<file path="src/rtl/clk_switch_ctrl_pkg.sv">
// Shared types and helpers for the clock-switch sequencer.
//   state_e : FSM encoding (IDLE, SETTLE, DWELL), 2 bits
//   tmr_w   : timer width for given settle/dwell lengths, at least 1 bit
package clk_switch_ctrl_pkg;

    typedef enum logic [1:0] {
        IDLE   = 2'd0,
        SETTLE = 2'd1,
        DWELL  = 2'd2
    } state_e;

    // Width needed to hold (max(settle, dwell) - 1), never less than 1.
    function automatic int tmr_w(input int settle, input int dwell);
        int m;
        m = (settle > dwell) ? settle : dwell;
        return (m <= 2) ? 1 : $clog2(m);
    endfunction

endpackage

</file>
<file path="src/rtl/clk_sw_timer.sv">
// Loadable down-counter used for the settle and dwell windows.
// Ports:
//   clk, rstn  : control clock, async active-low reset (count resets to 0)
//   load       : load load_val this cycle (takes priority over en)
//   load_val   : value to load
//   en         : decrement by one when count is non-zero
//   zero       : count == 0
module clk_sw_timer #(
    parameter int W = 4
) (
    input  logic         clk,
    input  logic         rstn,
    input  logic         load,
    input  logic [W-1:0] load_val,
    input  logic         en,
    output logic         zero
);

    logic [W-1:0] count;

    always_ff @(posedge clk or negedge rstn) begin
        if (!rstn) begin
            count <= '0;
        end else if (load) begin
            count <= load_val;
        end else if (en && (count != '0)) begin
            count <= count - 1'b1;
        end
    end

    assign zero = (count == '0);

endmodule

</file>
<file path="src/rtl/clk_switch_ctrl.sv">
// Sequencer owning the select of the glitch-free clock mux.
// Accepts a switch request over valid/ready, drives sel_clk1, waits a
// settle window before pulsing done, then blocks new requests for a dwell
// window.
// Ports:
//   clk        : always-on control clock
//   rstn       : async active-low reset
//   req_valid  : switch request present
//   req_sel    : requested source (1 = clk1, 0 = clk2)
//   req_ready  : controller is IDLE and can accept a request
//   sel_clk1   : registered mux select
//   busy       : controller not IDLE
//   done       : one-cycle pulse, requested source in effect
//   sw_count   : saturating count of real switches (CLK_SWITCH_CTRL_CNT_EN only)
// Optional feature macro: CLK_SWITCH_CTRL_CNT_EN
//
// state  | meaning
// IDLE   | ready for a request; no-op requests pulse done here
// SETTLE | sel_clk1 changed, waiting for the mux to hand over
// DWELL  | done reported, holding off the next switch
module clk_switch_ctrl
    import clk_switch_ctrl_pkg::*;
#(
    parameter int   SETTLE_CYC = 8,
    parameter int   DWELL_CYC  = 16,
    parameter logic RST_SEL    = 1'b0,
    parameter int   CNT_W      = 8
) (
    input  logic             clk,
    input  logic             rstn,
    input  logic             req_valid,
    input  logic             req_sel,
    output logic             req_ready,
    output logic             sel_clk1,
    output logic             busy,
    output logic             done
`ifdef CLK_SWITCH_CTRL_CNT_EN
    ,
    output logic [CNT_W-1:0] sw_count
`endif
);

    localparam int TMR_W = tmr_w(SETTLE_CYC, DWELL_CYC);
    localparam logic [TMR_W-1:0] SETTLE_LD = TMR_W'(SETTLE_CYC - 1);
    localparam logic [TMR_W-1:0] DWELL_LD  =
        (DWELL_CYC > 0) ? TMR_W'(DWELL_CYC - 1) : '0;

    generate
        if (SETTLE_CYC < 1 || DWELL_CYC < 0 || CNT_W < 1) begin : g_bad_param
            $error("clk_switch_ctrl: illegal parameter value");
        end
    endgenerate

    state_e           state, state_nxt;
    logic             tmr_load;
    logic [TMR_W-1:0] tmr_val;
    logic             tmr_en;
    logic             tmr_zero;
    logic             sel_nxt;
    logic             done_nxt;
    logic             cnt_inc;

    clk_sw_timer #(.W(TMR_W)) u_timer (
        .clk      (clk),
        .rstn     (rstn),
        .load     (tmr_load),
        .load_val (tmr_val),
        .en       (tmr_en),
        .zero     (tmr_zero)
    );

    always_ff @(posedge clk or negedge rstn) begin
        if (!rstn) begin
            state <= IDLE;
        end else begin
            state <= state_nxt;
        end
    end

    always_comb begin
        state_nxt = state;
        tmr_load  = 1'b0;
        tmr_val   = '0;
        tmr_en    = 1'b0;
        sel_nxt   = sel_clk1;
        done_nxt  = 1'b0;
        cnt_inc   = 1'b0;
        case (state)
            IDLE: begin
                if (req_valid) begin
                    if (req_sel == sel_clk1) begin
                        done_nxt = 1'b1;
                    end else begin
                        sel_nxt   = req_sel;
                        tmr_load  = 1'b1;
                        tmr_val   = SETTLE_LD;
                        cnt_inc   = 1'b1;
                        state_nxt = SETTLE;
                    end
                end
            end
            SETTLE: begin
                if (!tmr_zero) begin
                    tmr_en = 1'b1;
                end else begin
                    done_nxt = 1'b1;
                    if (DWELL_CYC == 0) begin
                        state_nxt = IDLE;
                    end else begin
                        tmr_load  = 1'b1;
                        tmr_val   = DWELL_LD;
                        state_nxt = DWELL;
                    end
                end
            end
            DWELL: begin
                if (!tmr_zero) begin
                    tmr_en = 1'b1;
                end else begin
                    state_nxt = IDLE;
                end
            end
            default: state_nxt = IDLE;
        endcase
    end

    always_ff @(posedge clk or negedge rstn) begin
        if (!rstn) begin
            sel_clk1 <= RST_SEL;
            done     <= 1'b0;
        end else begin
            sel_clk1 <= sel_nxt;
            done     <= done_nxt;
        end
    end

`ifdef CLK_SWITCH_CTRL_CNT_EN
    always_ff @(posedge clk or negedge rstn) begin
        if (!rstn) begin
            sw_count <= '0;
        end else if (cnt_inc && (sw_count != '1)) begin
            sw_count <= sw_count + 1'b1;
        end
    end
`else
    logic unused_cnt_inc;
    assign unused_cnt_inc = cnt_inc;
`endif

    assign req_ready = (state == IDLE);
    assign busy      = (state != IDLE);

endmodule
</file>
<file path="config.mk">
export PLATFORM = ihp-sg13g2
export DESIGN_NAME = clk_switch_ctrl
export DESIGN_NICKNAME = d
export VERILOG_FILES = /design/src/rtl/clk_switch_ctrl_pkg.sv /design/src/rtl/clk_sw_timer.sv /design/src/rtl/clk_switch_ctrl.sv
export SDC_FILE = /design/constraint.sdc
export NUM_CORES = 1
export LEC_CHECK = 0
export BUFFER_PORTS_ARGS = -buffer_cell sg13g2_buf_2
export CAP_MARGIN = 20
export CORE_AREA = 22 22 85 88
export CTS_CLUSTER_DIAMETER = 100
export CTS_CLUSTER_SIZE = 8
export DETAILED_ROUTE_END_ITERATION = 8
export DIE_AREA = 0 0 107 110
export PLACE_DENSITY = 0.37
export SETUP_SLACK_MARGIN = 0.5
export SLEW_MARGIN = 20
export SYNTH_ARGS = -nofsm -noshare
export SYNTH_HDL_FRONTEND = slang
export SYNTH_SLANG_ARGS = --single-unit
</file>
<file path="constraint.sdc">
create_clock -name clk -period 0.85 [get_ports clk]
set_input_delay 0.1275 -clock clk [delete_from_list [all_inputs] [get_ports clk]]
set_output_delay 0.1275 -clock clk [all_outputs]
set_load 0.02 [all_outputs]
</file>
==> key figures, run 1 <==
Clock tree
  • Clock Tree Root: buf_2
  • Clock transition at path regs: 0.05 ns
  • TritonCTS Buffers: 3
  • Clock latency on the worst-skew pair: approximately 0.16 ns
  • Clock buffer depth: 2
  • CTS tree: built
  • Hold_buf cts: 0
  • CTS Sinks: 8
  • Htree depth: 1

Setup path
  • Crit-path slowest cell: dfrbpq_2
  • Worst path cell trace: buf_8 -> or2_2 -> o21ai_1 -> a221oi_1 -> o21ai_1
  • CP dominant cell by count: o21ai_1
  • R2r worst-path depth: 5
  • Reg2reg setup slack: 0.05 ns
  • Critical path arrival: about 0.84 ns
  • CP Launch Type: flip-flop
  • Cell family contributing the most delay on the critical path: compound AO/OA/AOI/OAI gates
  • FF-to-FF Start: u_timer.count[1]
  • Worst Path Class, Setup: flip-flop to flip-flop
  • WP depth: 5
  • Crit path capture: u_timer.count[1]
  • Req. time, crit path: a little under 0.9 ns
  • Worst-path fanout max: 3
  • Worst setup startpoint: u_timer.count[1]
  • Worst stage delay on the critical path: 0.22 ns
  • Critical Path End Type: flip-flop
  • Worst R2R End: u_timer.count[1]
  • CP Buf/Inv Count: 1

Synthesis
  • Largest family of logic cells by synthesized area: simple AND/OR/NAND/NOR gates
  • Register area share after synthesis: 0.452
  • Synthesized flop and latch total: 8
  • Mapped Avg Cell Area: 17.0 µm²
  • Compound-Gate Fraction of Synth Area: 0.136
  • Post-synthesis mux area share: 0.0649
  • Cell Area, Synth: 867 µm²
  • Xor/xnor share of the synthesized area: 0.0335
  • Synth cell types: 22
  • Ys Warns: 1
  • Mapped Cells: 51
  • Post-synthesis simple-gate area fraction: 0.232
  • Syn_nets: 55

Pwr
  • Power density over the cells: 1760 mW/mm²
  • Maximum vdd drop: 0.00670 V
  • Leak: roughly 180 nW

Cells and area
  • Area Growth Syn to Fin: 43.9%
  • Non-Filler Instances: 78
  • Fill cell count: 287
  • Multi-input gate area: ~440 µm²
  • Util after Layout: 0.309
  • Most common cell after layout, fill and taps aside: buf_1
  • Share of cells above drive strength 1: 0.474
  • Nets: 84
  • Diode count: 0
  • Storage cell area: roughly 400 µm²
  • Commonest non-fill, non-tap cells in the layout: buf_1, buf_2, buf_8, o21ai_1, dfrbpq_2

Global route
  • Number of global-route vias before repair: between 400 and 500
  • Global route overflow: 0
  • First-pass GRT wire length: around 2900 µm
  • Antenna violations before repair: 0
  • Largest net degree at the start of global routing: 9
  • Total GRT Usage: 0.0235

Run
  • MaxCap Viol Count: 0

Floorplan
  • Total I/O pin count: 8
  • Taps Inserted: 0
  • Die X: 107 µm
  • Height of the die: 110 µm
  • Die area: between 0.01 and 0.015 mm²
  • Row Count: 17
  • Initial core utilization: 0.215
  • Core ar.: 0.00404 mm²

Route
  • # DRC: 0
  • DR WL/cell: 22.7 µm
  • Total Wirelength: 1770 µm
  • Initial DRT Pass Iterations: 4
  • Iter 0 DRT Violations: 39
  • Final ANT Viol Nets: 0
  • Vias: 443
  • Vias/cell: 5.68

STA
  • Max Freq: 1.25 GHz
  • Rel. slew slack: 0.941
  • RSZ-0062 raised after global routing: yes
  • Final period utilization: 0.942
  • Pins Over Slew Limit: 0
  • Final hold violation count: 0
  • # setup viols final: 0
  • Actual slew at the worst max-slew pin: between 0.1 and 0.15 ns
  • Fin crit period: 0.801 ns
  • Worst Skew: roughly 0.0057 ns
  • Max-fanout violation count: 0

Place
  • I/O Buffers: 7
  • Inst Count DP: 63
  • Detail Placement HPWL: around 1300 µm
  • Placer Congestion: 0.476

Worst hold path
  • Hold/Removal Path Class: input pin to flip-flop
  • Hold path start: req_sel

Run status
  • Run status: complete, no violations
-- sequential cells by signal, summed over array words and instances (netlist names) --
name           flops
u_timer.count      4
state              2
done               1
sel_clk1           1
-- Yosys cell counts, drive strengths merged --
| cell | count | area, µm² |
|---|---|---|
| a21oi | 1 | 9.07 |
| a221oi | 3 | 43.5 |
| a22oi | 1 | 10.8 |
| and2 | 1 | 9.07 |
| buf | 2 | 47.2 |
| dfrbpq | 8 | 392 |
| inv | 4 | 23.6 |
| mux2 | 3 | 56.2 |
| nand2 | 4 | 29.0 |
| nand2b | 1 | 9.07 |
| nand3 | 3 | 27.2 |
| nor2 | 4 | 29.0 |
| nor3 | 3 | 34.5 |
| nor4 | 2 | 32.7 |
| o21ai | 6 | 54.4 |
| or2 | 3 | 30.8 |
| xor2 | 2 | 29.0 |
-- worst min-delay path by stage --
stage	to	slack, ns	cells after the start
after floorplan	done	0.22	0
after global placement	sel_clk1	0.33	1
after detailed placement	done	0.32	1
after CTS	sel_clk1	0.17	2
after global routing	sel_clk1	0.17	2
final	sel_clk1	0.18	2
-- cell type report --
| cell class | count | share of cell area |
|---|---|---|
| timing repair buffer | 26 | 0.282 |
| sequential | 8 | 0.321 |
| clock buffer | 3 | 0.0218 |
| inverter | 4 | 0.0262 |
| multi-input combinational | 37 | 0.349 |
-- metrics by stage --
step / hold WS, ns / setup WS, ns / setup TNS, ns / area [µm²] / power (mW)
finish: 0.176 / 0.0493 / 0 / 1250 / 2.20
global route: 0.170 / -0.0437 / -0.0607 / 1250 / 2.33
CTS: 0.171 / 0.0611 / 0 / 1150 / 2.03
detailed placement: 0.323 / 0.0416 / 0 / 967 / 1.61
global placement: 0.327 / 0.00893 / 0 / 967 / 1.62
floorplan: 0.225 / 0.0851 / 0 / 882 / 1.40
-- cell families after synthesis --
kind of cell | after synthesis
compound gates | 11
mux | 3
buf+inv | 6
xor+xnor | 2
flops | 8
simple gates | 21
-- where the power goes --
part           internal, mW  switching [mW]
registers             0.762           0.104
clock network        0.0699          0.0861
logic                 0.709           0.464
total                  1.54           0.654
-- per-layer routing --
| metal | track usage | part of all wire | wire length [µm] | vias up |
|---|---|---|---|---|
| Metal3 | 0.0382 | 0.44 | 774 | 6 |
| Metal2 | 0.0576 | 0.55 | 972 | 194 |
| Metal4 | 0 | 0.014 | 24 | 0 |
| Metal5 | 0 | 0 | 0 | - |
| Metal1 | - | - | - | 243 |
-- repair_timing --
item | 4_1_cts | 5_1_grt
pin swaps | 6 | 10
setup buffers | 10 | 2
gates resized for setup | 12 | 10
endpoints found under the setup margin | 12 | 12
(Power assumes the default switching activity.)
==> run 2: changes to the inputs <==
Settings changed: PLACE_DENSITY 0.37 to 0.36.
Clock period 0.85 ns to 0.8 ns, I/O delays scaled along.
==> run 2 against run 1 <==
The run now ends with negative setup slack unresolved. Critical path depth did not move. First-iteration DRC count is the same. Cell area down 2.0%. Core utilization decreased by 0.63 points. Sequential share of layout area increased by 0.82 points. Die area did not move. Combinational power hardly changed. Non-clock buffer count increased by 2. Clock-buffer cell count grew 1. Final cell count grew 3.8%. Largest power group unchanged.
==> key figures, run 2 (same netlist as run 1, synthesis figures left out) <==
Floorplan
  • Initial core utilization: 0.215
  • Taps Inserted: 0
  • Die X: 107 µm
  • Height of the die: 110 µm
  • Total I/O pin count: 8
  • Row Count: 17
  • Die area: 0.0118 mm²
  • Core ar.: slightly above 0.004 mm²

Route
  • Vias: 456
  • Final ANT Viol Nets: 0
  • Highest routed metal layer: Metal4
  • Vias/cell: 5.63
  • Total Wirelength: 1730 µm
  • Metal4 WL: 5 µm
  • # DRC: 0
  • DRT Metal2 WL: between 900 and 1000 µm
  • DR WL/cell: 21.3 µm
  • Iter 0 DRT Violations: 39
  • WL Metal3: about 750 µm
  • Initial DRT Pass Iterations: 2

Worst hold path
  • WHS Endpoint: done
  • Hold Path Depth: 5
  • Hold path start: req_valid
  • Hold/Removal Path Class: input pin to flip-flop

Pwr
  • Part of the power in combinational logic: 0.522
  • Total power: 2.27 mW
  • Switching Share: 0.300
  • Psw: between 0.6 and 0.7 mW
  • Maximum vdd drop: 0.00903 V
  • Power density over the cells: 1860 mW/mm²
  • Clock share of power: 0.080
  • Flop pwr share: 0.399
  • Int Pwr: 1.59 mW
  • Leak: 180 nW

Setup path
  • R2r worst-path depth: 5
  • Worst-path fanout max: 6
  • Worst R2R End: u_timer.count[1]
  • Critical Path End Type: flip-flop
  • Reg2reg setup slack: -0.02 ns
  • Req. time, crit path: 0.84 ns
  • FF-to-FF Start: u_timer.count[1]
  • Critical path arrival: 0.86 ns
  • Worst setup startpoint: u_timer.count[1]
  • Worst Path Class, Setup: flip-flop to flip-flop
  • CP Launch Type: flip-flop

Clock tree
  • CTS Sinks: 8
  • Hold_buf cts: 0
  • CTS tree: built
  • Clock transition at path regs: 0.06 ns
  • TritonCTS Buffers: 3
  • Clock Tree Root: buf_2
  • Htree depth: 1
  • Clock buffer depth: 2
  • Clock latency on the worst-skew pair: about 0.16 ns

Cells and area
  • Util after Layout: 0.303
  • Share of cells above drive strength 1: 0.395
  • Area Growth Syn to Fin: 41.0%
  • Nets: 86
  • Fill cell count: between 200 and 300
  • Diode count: 0
  • Cell area after layout: 0.00122 mm²
  • Commonest non-fill, non-tap cells in the layout: buf_1, buf_2, o21ai_1, dfrbpq_2, buf_8
  • Most common cell after layout, fill and taps aside: buf_1
  • Largest Register: u_timer.count
  • Multi-input gate area: 425 µm²
  • Storage cell area: 403 µm²
  • Largest register FFs: 4
  • Top Registers: u_timer.count x4, state x2

STA
  • Max Freq: 1.22 GHz
  • Final hold violation count: 0
  • Rel. slew slack: 0.947
  • Final period utilization: 1.03
  • Total negative slack: -0.0218 ns
  • Worst setup margin: -0.0218 ns
  • Max-fanout violation count: 0
  • Actual slew at the worst max-slew pin: 0.134 ns
  • RSZ-0062 raised after global routing: yes
  • Worst Skew: 0.00749 ns
  • Fin crit period: 0.822 ns
  • # setup viols final: 1
  • Worst hold slack: 0.213 ns
  • Pins Over Slew Limit: 0

Global route
  • Global route overflow: 0
  • First-pass GRT wire length: roughly 2700 µm
  • Largest net degree at the start of global routing: 9
  • Antenna violations before repair: 0
  • Total GRT Usage: 0.0220
  • Number of global-route vias before repair: 467

Place
  • I/O Buffers: 7
  • Detail Placement HPWL: between 1000 and 1500 µm
  • Placer Congestion: 0.477
  • Placed cell areas: 0.00102 mm²

Run
  • MaxCap Viol Count: 0

Run status
  • Failing checks: negative setup slack
  • Run status: finished with violations
run 2: cell count changes in the layout (fill, tap and decap cells not counted), sizes merged:
cell,delta
buf,+3
run 2: worst max-delay path by stage:
stage	cells past startpoint	slack, ns	end
2_1_floorplan	5	0.04	u_timer.count[3]
3_3_place_gp	3	-0.05	state[1]
3_5_place_dp	3	-0.05	u_timer.count[3]
4_1_cts	5	0.01	u_timer.count[1]
5_1_grt	4	-0.09	state[1]
6_report	5	-0.02	u_timer.count[1]
run 2: layer usage:
layer | track usage | vias up
Metal1 | - | 246
Metal2 | 0.0551 | 208
Metal3 | 0.0350 | 2
Metal4 | 0 | 0
Metal5 | 0 | -
run 2: critical path, cell delays in order (launching register included):
cell,delay [ns]
dfrbpq_2,0.21
nor4_2,0.14
buf_2,0.13
nor3_1,0.04
a221oi_1,0.10
o21ai_1,0.08
run 2: per-stage QoR:
stage	cells	setup slack, ns
after floorplan	51	0.0351
after global placement	70	-0.0546
after detailed placement	70	-0.0541
after CTS	79	0.0139
after global routing	81	-0.0880
final	81	-0.0218
run 2: power by group through the flow:
stage                     Clock (mW)  Combinational [mW]  Sequential, mW
final                          0.181                1.19           0.907
after CTS                      0.181                1.12           0.908
after floorplan                    0               0.559           0.937
after detailed placement           0               0.863           0.905
after global routing           0.202                1.28           0.919
after global placement             0               0.860           0.915
run 2: repair_timing:
| item | in CTS | in global routing |
|---|---|---|
| setup endpoints to repair | 12 | 12 |
| resized for setup | 12 | 1 |
| pin swaps | 8 | 3 |
| setup buffers | 5 | 2 |
run 2: final cells by class:
class,instances,share of cell area
Clock buffer,4,0.0282
Inverter,4,0.0237
Multi-Input combinational cell,37,0.347
Sequential cell,8,0.329
Timing Repair Buffer,28,0.272
==> run 3: changes to the inputs <==
Settings changed: CTS_BUF_LIST set to sg13g2_buf_4, PLACE_DENSITY 0.36 to 0.44.
==> run 3 against run 2 <==
The flow still finishes with violations (negative setup slack). Routed wire length rose by 6.3%. Sequential power rose by 2%. Final cell count rose by 8.6%. Highest routed layer unchanged. First-iteration DRC count rose by 33%. Via count rose by 10%. Flip-flop and latch count did not move. Clock skew fell by 0.0023 ns. Critical path type is now flip-flop to output pin.
==> key figures, run 3 (same netlist as run 1, synthesis figures left out) <==
Place
  • Detail Placement HPWL: 1320 µm
  • I/O Buffers: 7
  • Placer Congestion: 0.477
  • Place WS: -0.0142 ns
  • Placed cell areas: 0.00102 mm²

Cells and area
  • Cell area after layout: 0.00136 mm²
  • Area Growth Syn to Fin: 57.1%
  • Nets: 93
  • Diode count: 0
  • Commonest non-fill, non-tap cells in the layout: buf_1, buf_2, buf_8, dfrbpq_2, o21ai_1
  • Util after Layout: 0.337
  • Share of cells above drive strength 1: 0.477
  • Largest register FFs: 4
  • Top Registers: u_timer.count x4, state x2
  • Fill cell count: roughly 270
  • Most common cell after layout, fill and taps aside: buf_1
  • Largest Register: u_timer.count

Clock tree
  • Htree depth: 1
  • TritonCTS Buffers: 3
  • Hold_buf cts: 0
  • Clock buffer depth: 2
  • CTS tree: built
  • Clock latency on the worst-skew pair: 0.17 ns
  • Clock transition at path regs: 0.03 ns
  • CTS Sinks: 8
  • Clock Tree Root: buf_4

Setup path
  • Reg2reg setup slack: 0.01 ns
  • Worst setup startpoint: state[1]
  • R2r worst-path depth: 5
  • Worst-path fanout max: 3
  • WP depth: 4
  • Critical Path End Type: output pin
  • Worst stage delay on the critical path: around 0.2 ns
  • Crit-path slowest cell: dfrbpq_2
  • FF-to-FF Start: u_timer.count[1]
  • Crit path capture: req_ready
  • Worst R2R End: u_timer.count[1]
  • CP Launch Type: flip-flop
  • Critical path arrival: 0.68 ns
  • Worst path cell trace: or2_2 -> inv_4 -> buf_8 -> buf_16
  • Worst Path Class, Setup: flip-flop to output pin
  • Req. time, crit path: 0.68 ns
  • CP Buf/Inv Count: 3
  • Cell family contributing the most delay on the critical path: flip-flops

Floorplan
  • Initial core utilization: 0.215
  • Row Count: 17
  • Die X: 107 µm
  • Taps Inserted: 0
  • Core ar.: 0.00404 mm²
  • Total I/O pin count: 8
  • Die area: 0.0118 mm²
  • Height of the die: 110 µm

Run
  • MaxCap Viol Count: 0

STA
  • Final period utilization: 1.00
  • Rel. slew slack: 0.939
  • Worst Skew: 0.00518 ns
  • Worst setup margin: -0.00186 ns
  • Final hold violation count: 0
  • Pins Over Slew Limit: 0
  • Max-fanout violation count: 0
  • Max Freq: 1.25 GHz
  • Actual slew at the worst max-slew pin: roughly 0.15 ns
  • # setup viols final: 1
  • Fin crit period: 0.802 ns
  • RSZ-0062 raised after global routing: yes

Global route
  • Metal4 usage: 0
  • Antenna violations before repair: 0
  • Busiest layer in global routing: Metal2
  • Global route overflow: 0
  • First-pass GRT wire length: a little under 3000 µm
  • Largest net degree at the start of global routing: 9
  • Number of global-route vias before repair: 484
  • Metal2 Use GR: 0.0617
  • Total GRT Usage: 0.0237
  • Metal3 usage: 0.0360

Pwr
  • Flop pwr share: 0.359
  • Power density over the cells: 1880 mW/mm²
  • Part of the power in combinational logic: 0.548
  • Clock share of power: 0.093
  • Switching Share: 0.290
  • Maximum vdd drop: 0.0107 V
  • Int Pwr: around 1.8 mW
  • Leak: 177 nW
  • Psw: 0.746 mW

Route
  • Total Wirelength: 1840 µm
  • Final ANT Viol Nets: 0
  • Initial DRT Pass Iterations: 4
  • Vias: 503
  • Vias/cell: 5.72
  • DR WL/cell: 20.9 µm
  • Iter 0 DRT Violations: 52
  • # DRC: 0

Run status
  • Failing checks: negative setup slack
  • Run status: finished with violations

Worst hold path
  • Hold/Removal Path Class: input pin to flip-flop
==> run 3: area by class of cell <==
cell class	count	area, µm²	area share
inverters	4	29.0	0.0213
clock inverters	1	5.44	0.00399
multi-input cells	37	443	0.325
repair buffers	35	437	0.321
flip-flops and latches	8	405	0.297
clock buffers	3	43.5	0.0320
==> run 3: what timing repair did <==
action / CTS / global route
cloned: 0 / 0
gates resized for setup: 19 / 8
pin swaps: 6 / 7
setup endpoints to repair: 12 / 12
setup buffers: 9 / 3
==> run 3: worst min-delay path by stage <==
stage | from | slack [ns] | endpoint | depth (start not counted)
after global placement | req_sel | 0.33 | sel_clk1 | 2
after detailed placement | req_sel | 0.34 | sel_clk1 | 2
after global routing | req_sel | 0.15 | sel_clk1 | 2
after floorplan | rstn | 0.22 | state[0] | 0
final | req_sel | 0.16 | sel_clk1 | 2
after CTS | req_sel | 0.16 | sel_clk1 | 2
==> run 3: metal layers <==
layer   wire, µm  vias up
Metal1         -      259
Metal2       978      225
Metal3       776       19
Metal4        81        0
Metal5         0        -
==> run 3: worst register-to-register path: cells and delay by family, from the launching register on <==
| family | cells | stage delay, ns |
|---|---|---|
| compound gates | 2 | 0.16 |
| buf+inv | 1 | 0.11 |
| flops | 1 | 0.21 |
| simple gates | 2 | 0.20 |
==> run 3: stage by stage <==
stage / power (mW) / hold slack [ns] / cells / TNS [ns]
final: 2.57 / 0.162 / 88 / -0.00186
after global routing: 2.72 / 0.152 / 88 / -0.247
after CTS: 2.43 / 0.156 / 85 / 0
after detailed placement: 1.75 / 0.339 / 72 / -0.0142
after global placement: 1.76 / 0.327 / 72 / -0.00650
after floorplan: 1.50 / 0.217 / 51 / 0
==> run 3: power groups by stage <==
stage               Clock (mW)  Combinational [mW]  Sequential [mW]
global placement             0               0.842            0.916
finish                   0.238                1.41            0.922
global route             0.267                1.52            0.938
detailed placement           0               0.834            0.918
floorplan                    0               0.559            0.937
CTS                      0.244                1.27            0.921
